==> config.mk <==
export PLATFORM = asap7
export DESIGN_NAME = heater_controller_flat
export DESIGN_NICKNAME = d
export VERILOG_FILES = /design/src/rtl/heater_controller_if.sv /design/src/rtl/heater_controller.sv /design/src/flat_wrapper.sv
export SDC_FILE = /design/constraint.sdc
export NUM_CORES = 1
export LEC_CHECK = 0
export BUFFER_PORTS_ARGS = -buffer_cell BUFx3_ASAP7_75t_R
export CAP_MARGIN = 40
export CORE_ASPECT_RATIO = 1.1
export CORE_UTILIZATION = 54
export CORNER = BC
export CTS_CLUSTER_DIAMETER = 15
export CTS_CLUSTER_SIZE = 12
export DETAILED_ROUTE_END_ITERATION = 12
export GPL_ROUTABILITY_DRIVEN = 0
export HOLD_SLACK_MARGIN = 12.0
export PLACE_DENSITY = 0.78
export SYNTH_ARGS = -nofsm -noshare
export SYNTH_HDL_FRONTEND = slang
export SYNTH_SLANG_ARGS = --single-unit
==> constraint.sdc <==
# times in ps, capacitances in fF
create_clock -name i_clk -period 310 [get_ports i_clk]
set_input_delay 15.5 -clock i_clk [delete_from_list [all_inputs] [get_ports i_clk]]
set_output_delay 15.5 -clock i_clk [all_outputs]
set_load 2 [all_outputs]
==> src/rtl/heater_controller_if.sv <==
// ----------------------------------------------------------------------------
// heater_controller_if
// Bundles the sensor sample stream, user controls and relay/status outputs of
// the thermostat stage.
//   temperature  16  DS18B20 reading, two's complement, 1/16 degC per LSB
//   temp_valid    1  one-cycle strobe qualifying temperature
//   setpoint      7  target temperature, whole degC, unsigned
//   enable        1  level; low forces the controller to IDLE
//   heater_on     1  registered relay drive
//   fault         1  high while latched in FAULT
//   fault_code    2  00 none, 01 sensor timeout, 10 over-temperature
//   state         2  00 IDLE, 01 OFF, 10 ON, 11 FAULT
// master drives the inputs (sensor side / user); slave is the controller.
// ----------------------------------------------------------------------------
interface heater_controller_if;
    logic        [15:0] temperature;
    logic               temp_valid;
    logic        [6:0]  setpoint;
    logic               enable;
    logic               heater_on;
    logic               fault;
    logic        [1:0]  fault_code;
    logic        [1:0]  state;

    modport master (
        output temperature, temp_valid, setpoint, enable,
        input  heater_on, fault, fault_code, state
    );

    modport slave (
        input  temperature, temp_valid, setpoint, enable,
        output heater_on, fault, fault_code, state
    );
endinterface

==> src/rtl/heater_controller.sv <==
// ----------------------------------------------------------------------------
// heater_controller
// Hysteresis thermostat driving a water-heater relay from DS18B20 samples.
// Enforces a minimum dwell between relay transitions, latches a fault on
// over-temperature or on a missing-sample watchdog timeout.
// Ports:
//   i_clk   system clock
//   i_rst   asynchronous, active-high reset
//   io_ctl  heater_controller_if.slave (samples, setpoint, enable, status)
// ----------------------------------------------------------------------------
module heater_controller #(
    parameter int HYST           = 16,
    parameter int MAX_TEMP       = 80,
    parameter int DWELL_CYCLES   = 270_000_000,
    parameter int TIMEOUT_CYCLES = 54_000_000
) (
    input  logic                 i_clk,
    input  logic                 i_rst,
    heater_controller_if.slave   io_ctl
);

    localparam int DW_W = $clog2(DWELL_CYCLES + 1);
    localparam int WD_W = $clog2(TIMEOUT_CYCLES + 1);

    typedef enum logic [1:0] {
        ST_IDLE  = 2'b00,
        ST_OFF   = 2'b01,
        ST_ON    = 2'b10,
        ST_FAULT = 2'b11
    } state_t;

    localparam logic [1:0]         CODE_NONE     = 2'b00;
    localparam logic [1:0]         CODE_TIMEOUT  = 2'b01;
    localparam logic [1:0]         CODE_OVERTEMP = 2'b10;
    // Power-on conversion value of the sensor; never a real reading for us.
    localparam logic [15:0]        POR_VALUE     = 16'h0550;
    localparam logic [6:0]         SP_MAX        = 7'(MAX_TEMP - 1);
    localparam logic signed [16:0] LIMIT         = 17'(MAX_TEMP * 16);
    localparam logic signed [16:0] HYST_S        = 17'(HYST);
    localparam logic [DW_W-1:0]    DWELL_MAX     = DW_W'(DWELL_CYCLES);
    // Watchdog value one edge before it would reach TIMEOUT_CYCLES.
    localparam logic [WD_W-1:0]    WD_LAST       = WD_W'(TIMEOUT_CYCLES - 1);

    function automatic logic [6:0] clamp_setpoint(input logic [6:0] sp);
        return (sp > SP_MAX) ? SP_MAX : sp;
    endfunction

    function automatic logic [DW_W-1:0] sat_inc_dwell(input logic [DW_W-1:0] v);
        return (v >= DWELL_MAX) ? DWELL_MAX : v + 1'b1;
    endfunction

    state_t             r_state;
    logic [1:0]         r_code;
    logic               r_heater;
    logic [DW_W-1:0]    r_dwell;
    logic [WD_W-1:0]    r_wd;

    state_t             w_state_nxt;
    logic [1:0]         w_code_nxt;
    logic               w_toggle;
    logic               w_accept;
    logic [6:0]         w_sp_eff;
    logic signed [16:0] w_temp;
    logic signed [16:0] w_sp16;
    logic signed [16:0] w_low;
    logic               w_over;
    logic               w_cold;
    logic               w_warm;
    logic               w_dwell_ok;
    logic               w_wd_expire;
    logic               w_run_now;
    logic               w_run_nxt;

    // Sample qualification and threshold arithmetic. The setpoint is clamped
    // and used in the same edge that accepts the sample.
    assign w_accept    = io_ctl.temp_valid && (io_ctl.temperature != POR_VALUE);
    assign w_sp_eff    = clamp_setpoint(io_ctl.setpoint);
    assign w_temp      = {io_ctl.temperature[15], io_ctl.temperature};
    assign w_sp16      = {6'd0, w_sp_eff, 4'd0};
    assign w_low       = w_sp16 - HYST_S;
    assign w_over      = w_accept && (w_temp >= LIMIT);
    assign w_cold      = w_temp < w_low;
    assign w_warm      = w_temp >= w_sp16;
    assign w_dwell_ok  = r_dwell >= DWELL_MAX;
    // An accepted sample in the expiry cycle rescues the watchdog.
    assign w_wd_expire = (r_wd >= WD_LAST) && !w_accept;

    always_comb begin
        w_state_nxt = r_state;
        w_code_nxt  = r_code;
        w_toggle    = 1'b0;
        case (r_state)
            ST_IDLE: begin
                w_code_nxt = CODE_NONE;
                if (io_ctl.enable) w_state_nxt = ST_OFF;
            end
            ST_OFF: begin
                if (!io_ctl.enable) begin
                    w_state_nxt = ST_IDLE;
                    w_code_nxt  = CODE_NONE;
                end else if (w_over) begin
                    w_state_nxt = ST_FAULT;
                    w_code_nxt  = CODE_OVERTEMP;
                end else if (w_wd_expire) begin
                    w_state_nxt = ST_FAULT;
                    w_code_nxt  = CODE_TIMEOUT;
                end else if (w_accept && w_cold && w_dwell_ok) begin
                    w_state_nxt = ST_ON;
                    w_toggle    = 1'b1;
                end
            end
            ST_ON: begin
                if (!io_ctl.enable) begin
                    w_state_nxt = ST_IDLE;
                    w_code_nxt  = CODE_NONE;
                end else if (w_over) begin
                    w_state_nxt = ST_FAULT;
                    w_code_nxt  = CODE_OVERTEMP;
                end else if (w_wd_expire) begin
                    w_state_nxt = ST_FAULT;
                    w_code_nxt  = CODE_TIMEOUT;
                end else if (w_accept && w_warm && w_dwell_ok) begin
                    w_state_nxt = ST_OFF;
                    w_toggle    = 1'b1;
                end
            end
            ST_FAULT: begin
                if (!io_ctl.enable) begin
                    w_state_nxt = ST_IDLE;
                    w_code_nxt  = CODE_NONE;
                end
            end
            default: begin
                w_state_nxt = ST_IDLE;
                w_code_nxt  = CODE_NONE;
            end
        endcase
    end

    assign w_run_now = (r_state == ST_OFF) || (r_state == ST_ON);
    assign w_run_nxt = (w_state_nxt == ST_OFF) || (w_state_nxt == ST_ON);

    always_ff @(posedge i_clk or posedge i_rst) begin
        if (i_rst) begin
            r_state  <= ST_IDLE;
            r_code   <= CODE_NONE;
            r_heater <= 1'b0;
            r_dwell  <= '0;
            r_wd     <= '0;
        end else begin
            r_state  <= w_state_nxt;
            r_code   <= w_code_nxt;
            r_heater <= (w_state_nxt == ST_ON);

            // Preload on enable so the very first sample may switch the relay.
            if (r_state == ST_IDLE && w_state_nxt == ST_OFF)
                r_dwell <= DWELL_MAX;
            else if (w_toggle)
                r_dwell <= '0;
            else
                r_dwell <= sat_inc_dwell(r_dwell);

            if (w_run_now && w_run_nxt && !w_accept)
                r_wd <= r_wd + 1'b1;
            else
                r_wd <= '0;
        end
    end

    assign io_ctl.heater_on  = r_heater;
    assign io_ctl.fault      = (r_state == ST_FAULT);
    assign io_ctl.fault_code = r_code;
    assign io_ctl.state      = r_state;

endmodule

==> src/flat_wrapper.sv <==
// flat-port wrapper written by rule: the top's interface ports become plain ports
module heater_controller_flat 
#(
    parameter int HYST           = 16,
    parameter int MAX_TEMP       = 80,
    parameter int DWELL_CYCLES   = 270_000_000,
    parameter int TIMEOUT_CYCLES = 54_000_000
)
  (i_clk, i_rst, io_ctl_temperature, io_ctl_temp_valid, io_ctl_setpoint, io_ctl_enable, io_ctl_heater_on, io_ctl_fault, io_ctl_fault_code, io_ctl_state);
  heater_controller_if io_ctl_i ();
  input  logic i_clk;
  input  logic i_rst;
  input wire logic [$bits(io_ctl_i.temperature)-1:0] io_ctl_temperature;
  input wire logic [$bits(io_ctl_i.temp_valid)-1:0] io_ctl_temp_valid;
  input wire logic [$bits(io_ctl_i.setpoint)-1:0] io_ctl_setpoint;
  input wire logic [$bits(io_ctl_i.enable)-1:0] io_ctl_enable;
  output wire logic [$bits(io_ctl_i.heater_on)-1:0] io_ctl_heater_on;
  output wire logic [$bits(io_ctl_i.fault)-1:0] io_ctl_fault;
  output wire logic [$bits(io_ctl_i.fault_code)-1:0] io_ctl_fault_code;
  output wire logic [$bits(io_ctl_i.state)-1:0] io_ctl_state;
  assign io_ctl_i.temperature = io_ctl_temperature;
  assign io_ctl_i.temp_valid = io_ctl_temp_valid;
  assign io_ctl_i.setpoint = io_ctl_setpoint;
  assign io_ctl_i.enable = io_ctl_enable;
  assign io_ctl_heater_on = io_ctl_i.heater_on;
  assign io_ctl_fault = io_ctl_i.fault;
  assign io_ctl_fault_code = io_ctl_i.fault_code;
  assign io_ctl_state = io_ctl_i.state;
  heater_controller #(.HYST(HYST), .MAX_TEMP(MAX_TEMP), .DWELL_CYCLES(DWELL_CYCLES), .TIMEOUT_CYCLES(TIMEOUT_CYCLES)) u_core (.i_clk(i_clk), .i_rst(i_rst), .io_ctl(io_ctl_i));
endmodule
==> results of run 1 <==
==> repair_timing <==
action                    CTS  global route
hold buffers                8             0
hold endpoints to repair   66             0
setup buffers               0             0
==> flip-flops by register name, summed over array words and instances, names as in the netlist <==
register and count:
u_core.io_ctl.fault_code 2, u_core.io_ctl.heater_on 1, u_core.io_ctl.state 2, u_core.r_dwell 29
u_core.r_wd 26
==> power groups by stage <==
| stage | sequential (mW) | combinational (mW) | clock (mW) |
|---|---|---|---|
| floorplan | 0.264 | 0.296 | 0 |
| global placement | 0.268 | 0.331 | 0 |
| detailed placement | 0.269 | 0.333 | 0 |
| CTS | 0.262 | 0.336 | 0.228 |
| global route | 0.265 | 0.353 | 0.237 |
| finish | 0.262 | 0.337 | 0.225 |
==> through the flow <==
step | hold WS (ps) | instances | worst slack, ps | power, mW
after global placement | 38.4 | 515 | 19.1 | 0.599
after global routing | 14.7 | 539 | 3.06 | 0.854
final | 13.8 | 539 | 7.71 | 0.825
after detailed placement | 38.4 | 515 | 15.3 | 0.602
after floorplan | 29.2 | 415 | -7.51 | 0.560
after CTS | 15.8 | 539 | 10.6 | 0.827
==> worst paths after layout <==
check / depth (start not counted) / startpoint / endpoint / slack, ps
max: 8 / u_core.r_dwell[11] / u_core.r_dwell[27] / 8
min: 5 / i_rst / u_core.r_wd[5] / 14
max reg2reg: 8 / u_core.r_dwell[11] / u_core.r_dwell[27] / 8
min reg2reg: 1 / u_core.io_ctl.fault_code[0] / u_core.io_ctl.fault_code[0] / 44
max in group asynchronous: 5 / i_rst / u_core.r_wd[25] / 267
min in group i_clk: 5 / io_ctl_temperature[15] / u_core.io_ctl.fault_code[0] / 22
==> worst max-delay path, stage by stage (launching register included) <==
cell         delay (ps)
DFFASRHQNx1          52
OR4x1                35
OR3x2                32
OR5x1                37
OR3x2                30
OR3x2                31
OR3x2                30
XOR2x2               26
AND2x4               13
==> synthesized netlist by cell type (4+ instances only) <==
cell	instances	area, um^2
NOR2x1	4	0.350
OR3x2	4	0.408
OR5x1	9	1.05
OA211x2	12	1.40
OA21x2	8	0.816
OAI21x1	19	2.22
AND3x1	39	3.41
XOR2x2	16	2.57
AND4x1	6	0.612
INVx1	22	0.962
AND2x2	13	1.14
OR2x2	14	1.22
NAND2x1	36	3.15
OR3x1	26	2.27
DFFASRHQNx1	60	22.7
AO21x1	15	1.31
OR4x1	11	1.12
BUFx2	14	1.02
==> final cells by class <==
cell class | count | area [um^2] | share of cell area, %
Clock buffer | 14 | 1.55 | 2.53
Tie cell | 60 | 2.62 | 4.30
Inverter | 22 | 0.962 | 1.58
Tap cell | 74 | 2.16 | 3.53
Sequential cell | 60 | 22.7 | 37.2
Multi-Input combinational cell | 258 | 26.7 | 43.7
Clock inverter | 2 | 0.160 | 0.263
Timing Repair Buffer | 49 | 4.23 | 6.92
==> logic make-up (layout without fill, tap and decap cells) <==
kind of cell | after synthesis | in the layout
other cells | 1 | 60
simple gates | 168 | 168
compound gates | 71 | 71
buf+inv | 37 | 87
flops | 60 | 60
xor+xnor | 18 | 18
fa+ha+maj | 1 | 1
==> routing by layer <==
layer | up-vias | wire length (um)
M3 | 189 | 464
M1 | 1418 | -
M6 | 0 | 0
M2 | 2028 | 300
M7 | - | 0
M4 | 30 | 69
M5 | 0 | 29
==> impl_metrics.tcl, run 1 <==
set metrics [dict create \
    status "completed" \
    grt_pass1_vias 3574 \
    path_max_fanout 5 \
    grt_max_degree 61 \
    cp.arrival_ps 335 \
    grt_use_m3_pct 17.6 \
    p_leak_nw 31.3 \
    cp.required_ps 342 \
    dpl.hpwl_um 639 \
    netlist-cell-type-count 36 \
    synthCells 356 \
    grt_pass1_wl_um 1510 \
    fin_area_um2 61.1 \
    hold_violations 0 \
    intPower_uw 495 \
    place_area_um2 58.8 \
    clock_sinks 60 \
    nFillCells 490 \
    avgRoutedWirePerCell_um 1.60 \
    clk_pin_slew_ps 23 \
    drc_errors 0 \
    drt_iter0_drc 63 \
    cts_buffers 9 \
    drt_pre_antenna_iters 4 \
    fin_nets 487 \
    yosysWarnings 1 \
    avgSynthCellArea_um2 0.145 \
    grtUsagem4_pct 3.15 \
    die_h_um 12.3 \
    cp-end-kind "register" \
    tightest_slew_ps 87.7 \
    area_growth_pct 18.4 \
    ctsResizeCount 0 \
    clockBufferDepth 2 \
    clockPowerShare_pct 27.3 \
    synth-simple-area-share_pct 30.2 \
    diodes 0 \
    fin_skew_ps 4.00 \
    power_switching_uw 330 \
    initial_utilization_pct 55.6 \
    slew_violations 0 \
    clock.fmax_mhz 3310 \
    powerDensity_mw_per_mm2 13500 \
    synth_xor_area_share_pct 5.60 \
    grtUsageTotal_pct 8.32 \
    overflow 0 \
    fin_setup_tns_ps 0 \
    clkLatencyLatePin_ps 46 \
    ys_seq_area_share_pct 44.1 \
    synth-seq-cells 60 \
    wl_um 864 \
    cts_tree "built" \
    cts.htree.levels 3 \
    worstHoldPathType "input port to async pin" \
    rsz0062_at_grt "false" \
    maxCapViolCount 0 \
    path_class "register to register" \
    min_period_ps 302 \
    sw_frac_of_total_pct 40.0 \
    synth_fa_ha_area_share_pct 0.254 \
    dr_total_vias 3665 \
    synth_compound_area_share_pct 15.7 \
    synth_comb_area_leader "simple AND/OR/NAND/NOR gates" \
    critPathLaunchType "register" \
    cts-root-buf "BUFx2" \
    die_w_um 11.3 \
    drive_gt1_share_pct 30.1 \
    power_frac_comb_pct 40.9 \
    ant_nets 0 \
    mostFrequentLayoutCells "DFFASRHQNx1, TIEHIx1, BUFx3" \
    slew_headroom_pct 72.6 \
    vias_per_cell 6.80 \
    yosys_most_used_dff "DFFASRHQNx1" \
    ys_async_sr_fraction_pct 100 \
    synthesis.area_um2 51.6 \
    final-setup-viol-count 0 \
    core_um2 92.8 \
    top_usage_layer "M3" \
    io_buffers 32 \
    grtUsagem2_pct 17.6 \
    peakVddDrop_mv 6.07 \
    seq_power_share_pct 31.8 \
    dieArea_um2 139 \
    ios 33 \
    period_share_pct 97.5 \
    fp-row-count 37 \
    fin_util_pct 65.8 \
]
No activity file was read; power rests on OpenSTA's default activity.
==> run 2: changes to the inputs <==
--- a/config.mk
+++ b/config.mk
@@ -10,6 +10,7 @@
 export CORE_ASPECT_RATIO = 1.1
 export CORE_UTILIZATION = 54
 export CORNER = BC
+export CTS_BUF_LIST = BUFx4_ASAP7_75t_R BUFx8_ASAP7_75t_R BUFx16f_ASAP7_75t_R
 export CTS_CLUSTER_DIAMETER = 15
 export CTS_CLUSTER_SIZE = 12
 export DETAILED_ROUTE_END_ITERATION = 12
==> impl_metrics.tcl, run 2 (synthesis gave the netlist of run 1 again) <==
set metrics [dict create \
    fin_util_pct 65.8 \
    hold_violations 0 \
    clk_pin_slew_ps 15 \
    path_max_fanout 5 \
    p_leak_nw 31.3 \
    diodes 0 \
    drt_pre_antenna_iters 4 \
    clock_sinks 60 \
    io_buffers 32 \
    period_share_pct 96.7 \
    cts_tree "built" \
    place_inst 515 \
    dpl.hpwl_um 639 \
    rsz0062_at_grt "false" \
    final-setup-viol-count 0 \
    fin_area_um2 61.0 \
    overflow 0 \
    initial_utilization_pct 55.6 \
    cp-end-kind "register" \
    drive_gt1_share_pct 30.1 \
    min_period_ps 300 \
    fin_skew_ps 2.77 \
    peakVddDrop_mv 6.02 \
    clock.fmax_mhz 3340 \
    slew_headroom_pct 72.3 \
    drt_iter0_drc 82 \
    wirelength_m2_um 301 \
    grt_pass1_vias 3607 \
    cp.required_ps 342 \
    layoutNonFillerInstCount 539 \
    dr_wl_m3_um 462 \
    dr_total_vias 3678 \
    cts.htree.levels 3 \
    avgRoutedWirePerCell_um 1.61 \
    mostFrequentLayoutCells "DFFASRHQNx1, TIEHIx1, BUFx3" \
    total_power_uw 818 \
    status "completed" \
    fin_nets 487 \
    cp.arrival_ps 332 \
    tightest_slew_ps 88.7 \
    maxCapViolCount 0 \
    worstHoldPathType "input port to async pin" \
    grt_pass1_wl_um 1520 \
    clockBufferDepth 2 \
    grtUsageTotal_pct 8.39 \
    drc_errors 0 \
    cts_setup_buffers 0 \
    die_h_um 12.3 \
    path_class "register to register" \
    fin_setup_tns_ps 0 \
    grt_max_degree 61 \
    critPathLaunchType "register" \
    largest-register "u_core.r_dwell" \
    place_area_um2 58.8 \
    fp-row-count 37 \
    area_growth_pct 18.3 \
    dieArea_um2 139 \
    cts_buffers 9 \
    wl_um 867 \
    largest_reg_flops 29 \
    wl_m4_um 71 \
    slew_violations 0 \
    worst_slack_ps 10.4 \
    whs_ps 13.8 \
    ant_nets 0 \
    top_regs "u_core.r_dwell (29), u_core.r_wd (26)" \
    vias_per_cell 6.82 \
    powerDensity_mw_per_mm2 13400 \
    die_w_um 11.3 \
    ios 33 \
    clkLatencyLatePin_ps 46 \
    cts-root-buf "BUFx4" \
    dp_slack_ps 15.3 \
    core_um2 92.8 \
]
run 2: changes by cell type in the layout (fill, tap and decap cells not counted), sizes merged:
cell  before  now
BUF       63   61
INV       24   26
run 2: final timing paths:
check | endpoint | slack, ps | depth (start not counted) | startpoint
setup / recovery | u_core.r_dwell[27] | 10 | 8 | u_core.r_dwell[11]
hold / removal | u_core.r_wd[3] | 14 | 5 | i_rst
setup reg to reg | u_core.r_dwell[27] | 10 | 8 | u_core.r_dwell[11]
hold reg to reg | u_core.io_ctl.fault_code[0] | 44 | 1 | u_core.io_ctl.fault_code[0]
max in group asynchronous | u_core.io_ctl.state[0] | 267 | 5 | i_rst
min in group i_clk | u_core.io_ctl.fault_code[0] | 22 | 5 | io_ctl_temperature[15]
run 2: power by group:
part           internal [mW]  switching, mW
Clock                  0.111          0.108
Sequential             0.235         0.0292
Combinational          0.144          0.192
Total                  0.489          0.329
run 2: final cells by class:
class                           instances  area (um^2)
Clock buffer                           12         1.37
Clock inverter                          4        0.277
Fill cell                             494         31.8
Inverter                               22        0.962
Multi-Input combinational cell        258         26.7
Sequential cell                        60         22.7
Tap cell                               74         2.16
Tie cell                               60         2.62
Timing Repair Buffer                   49         4.23
run 2: what timing repair did:
action                    CTS  global route
hold endpoints to repair   66             0
hold buffers                8             0
gates resized for setup     0             0
run 2: critical path, cell delays in order (launching register included):
cell and delay, ps:
DFFASRHQNx1 50, OR4x1 35, OR3x2 32, OR5x1 37, OR3x2 30, OR3x2 31
OR3x2 30, XOR2x2 26, AND2x4 13
run 2: per-layer routing:
metal	GRT usage, %	share of wire (%)
M4	2.98	8.2
M3	17.8	53
M6	0	0
M5	2.73	3.8
M2	17.6	35
M7	0	0
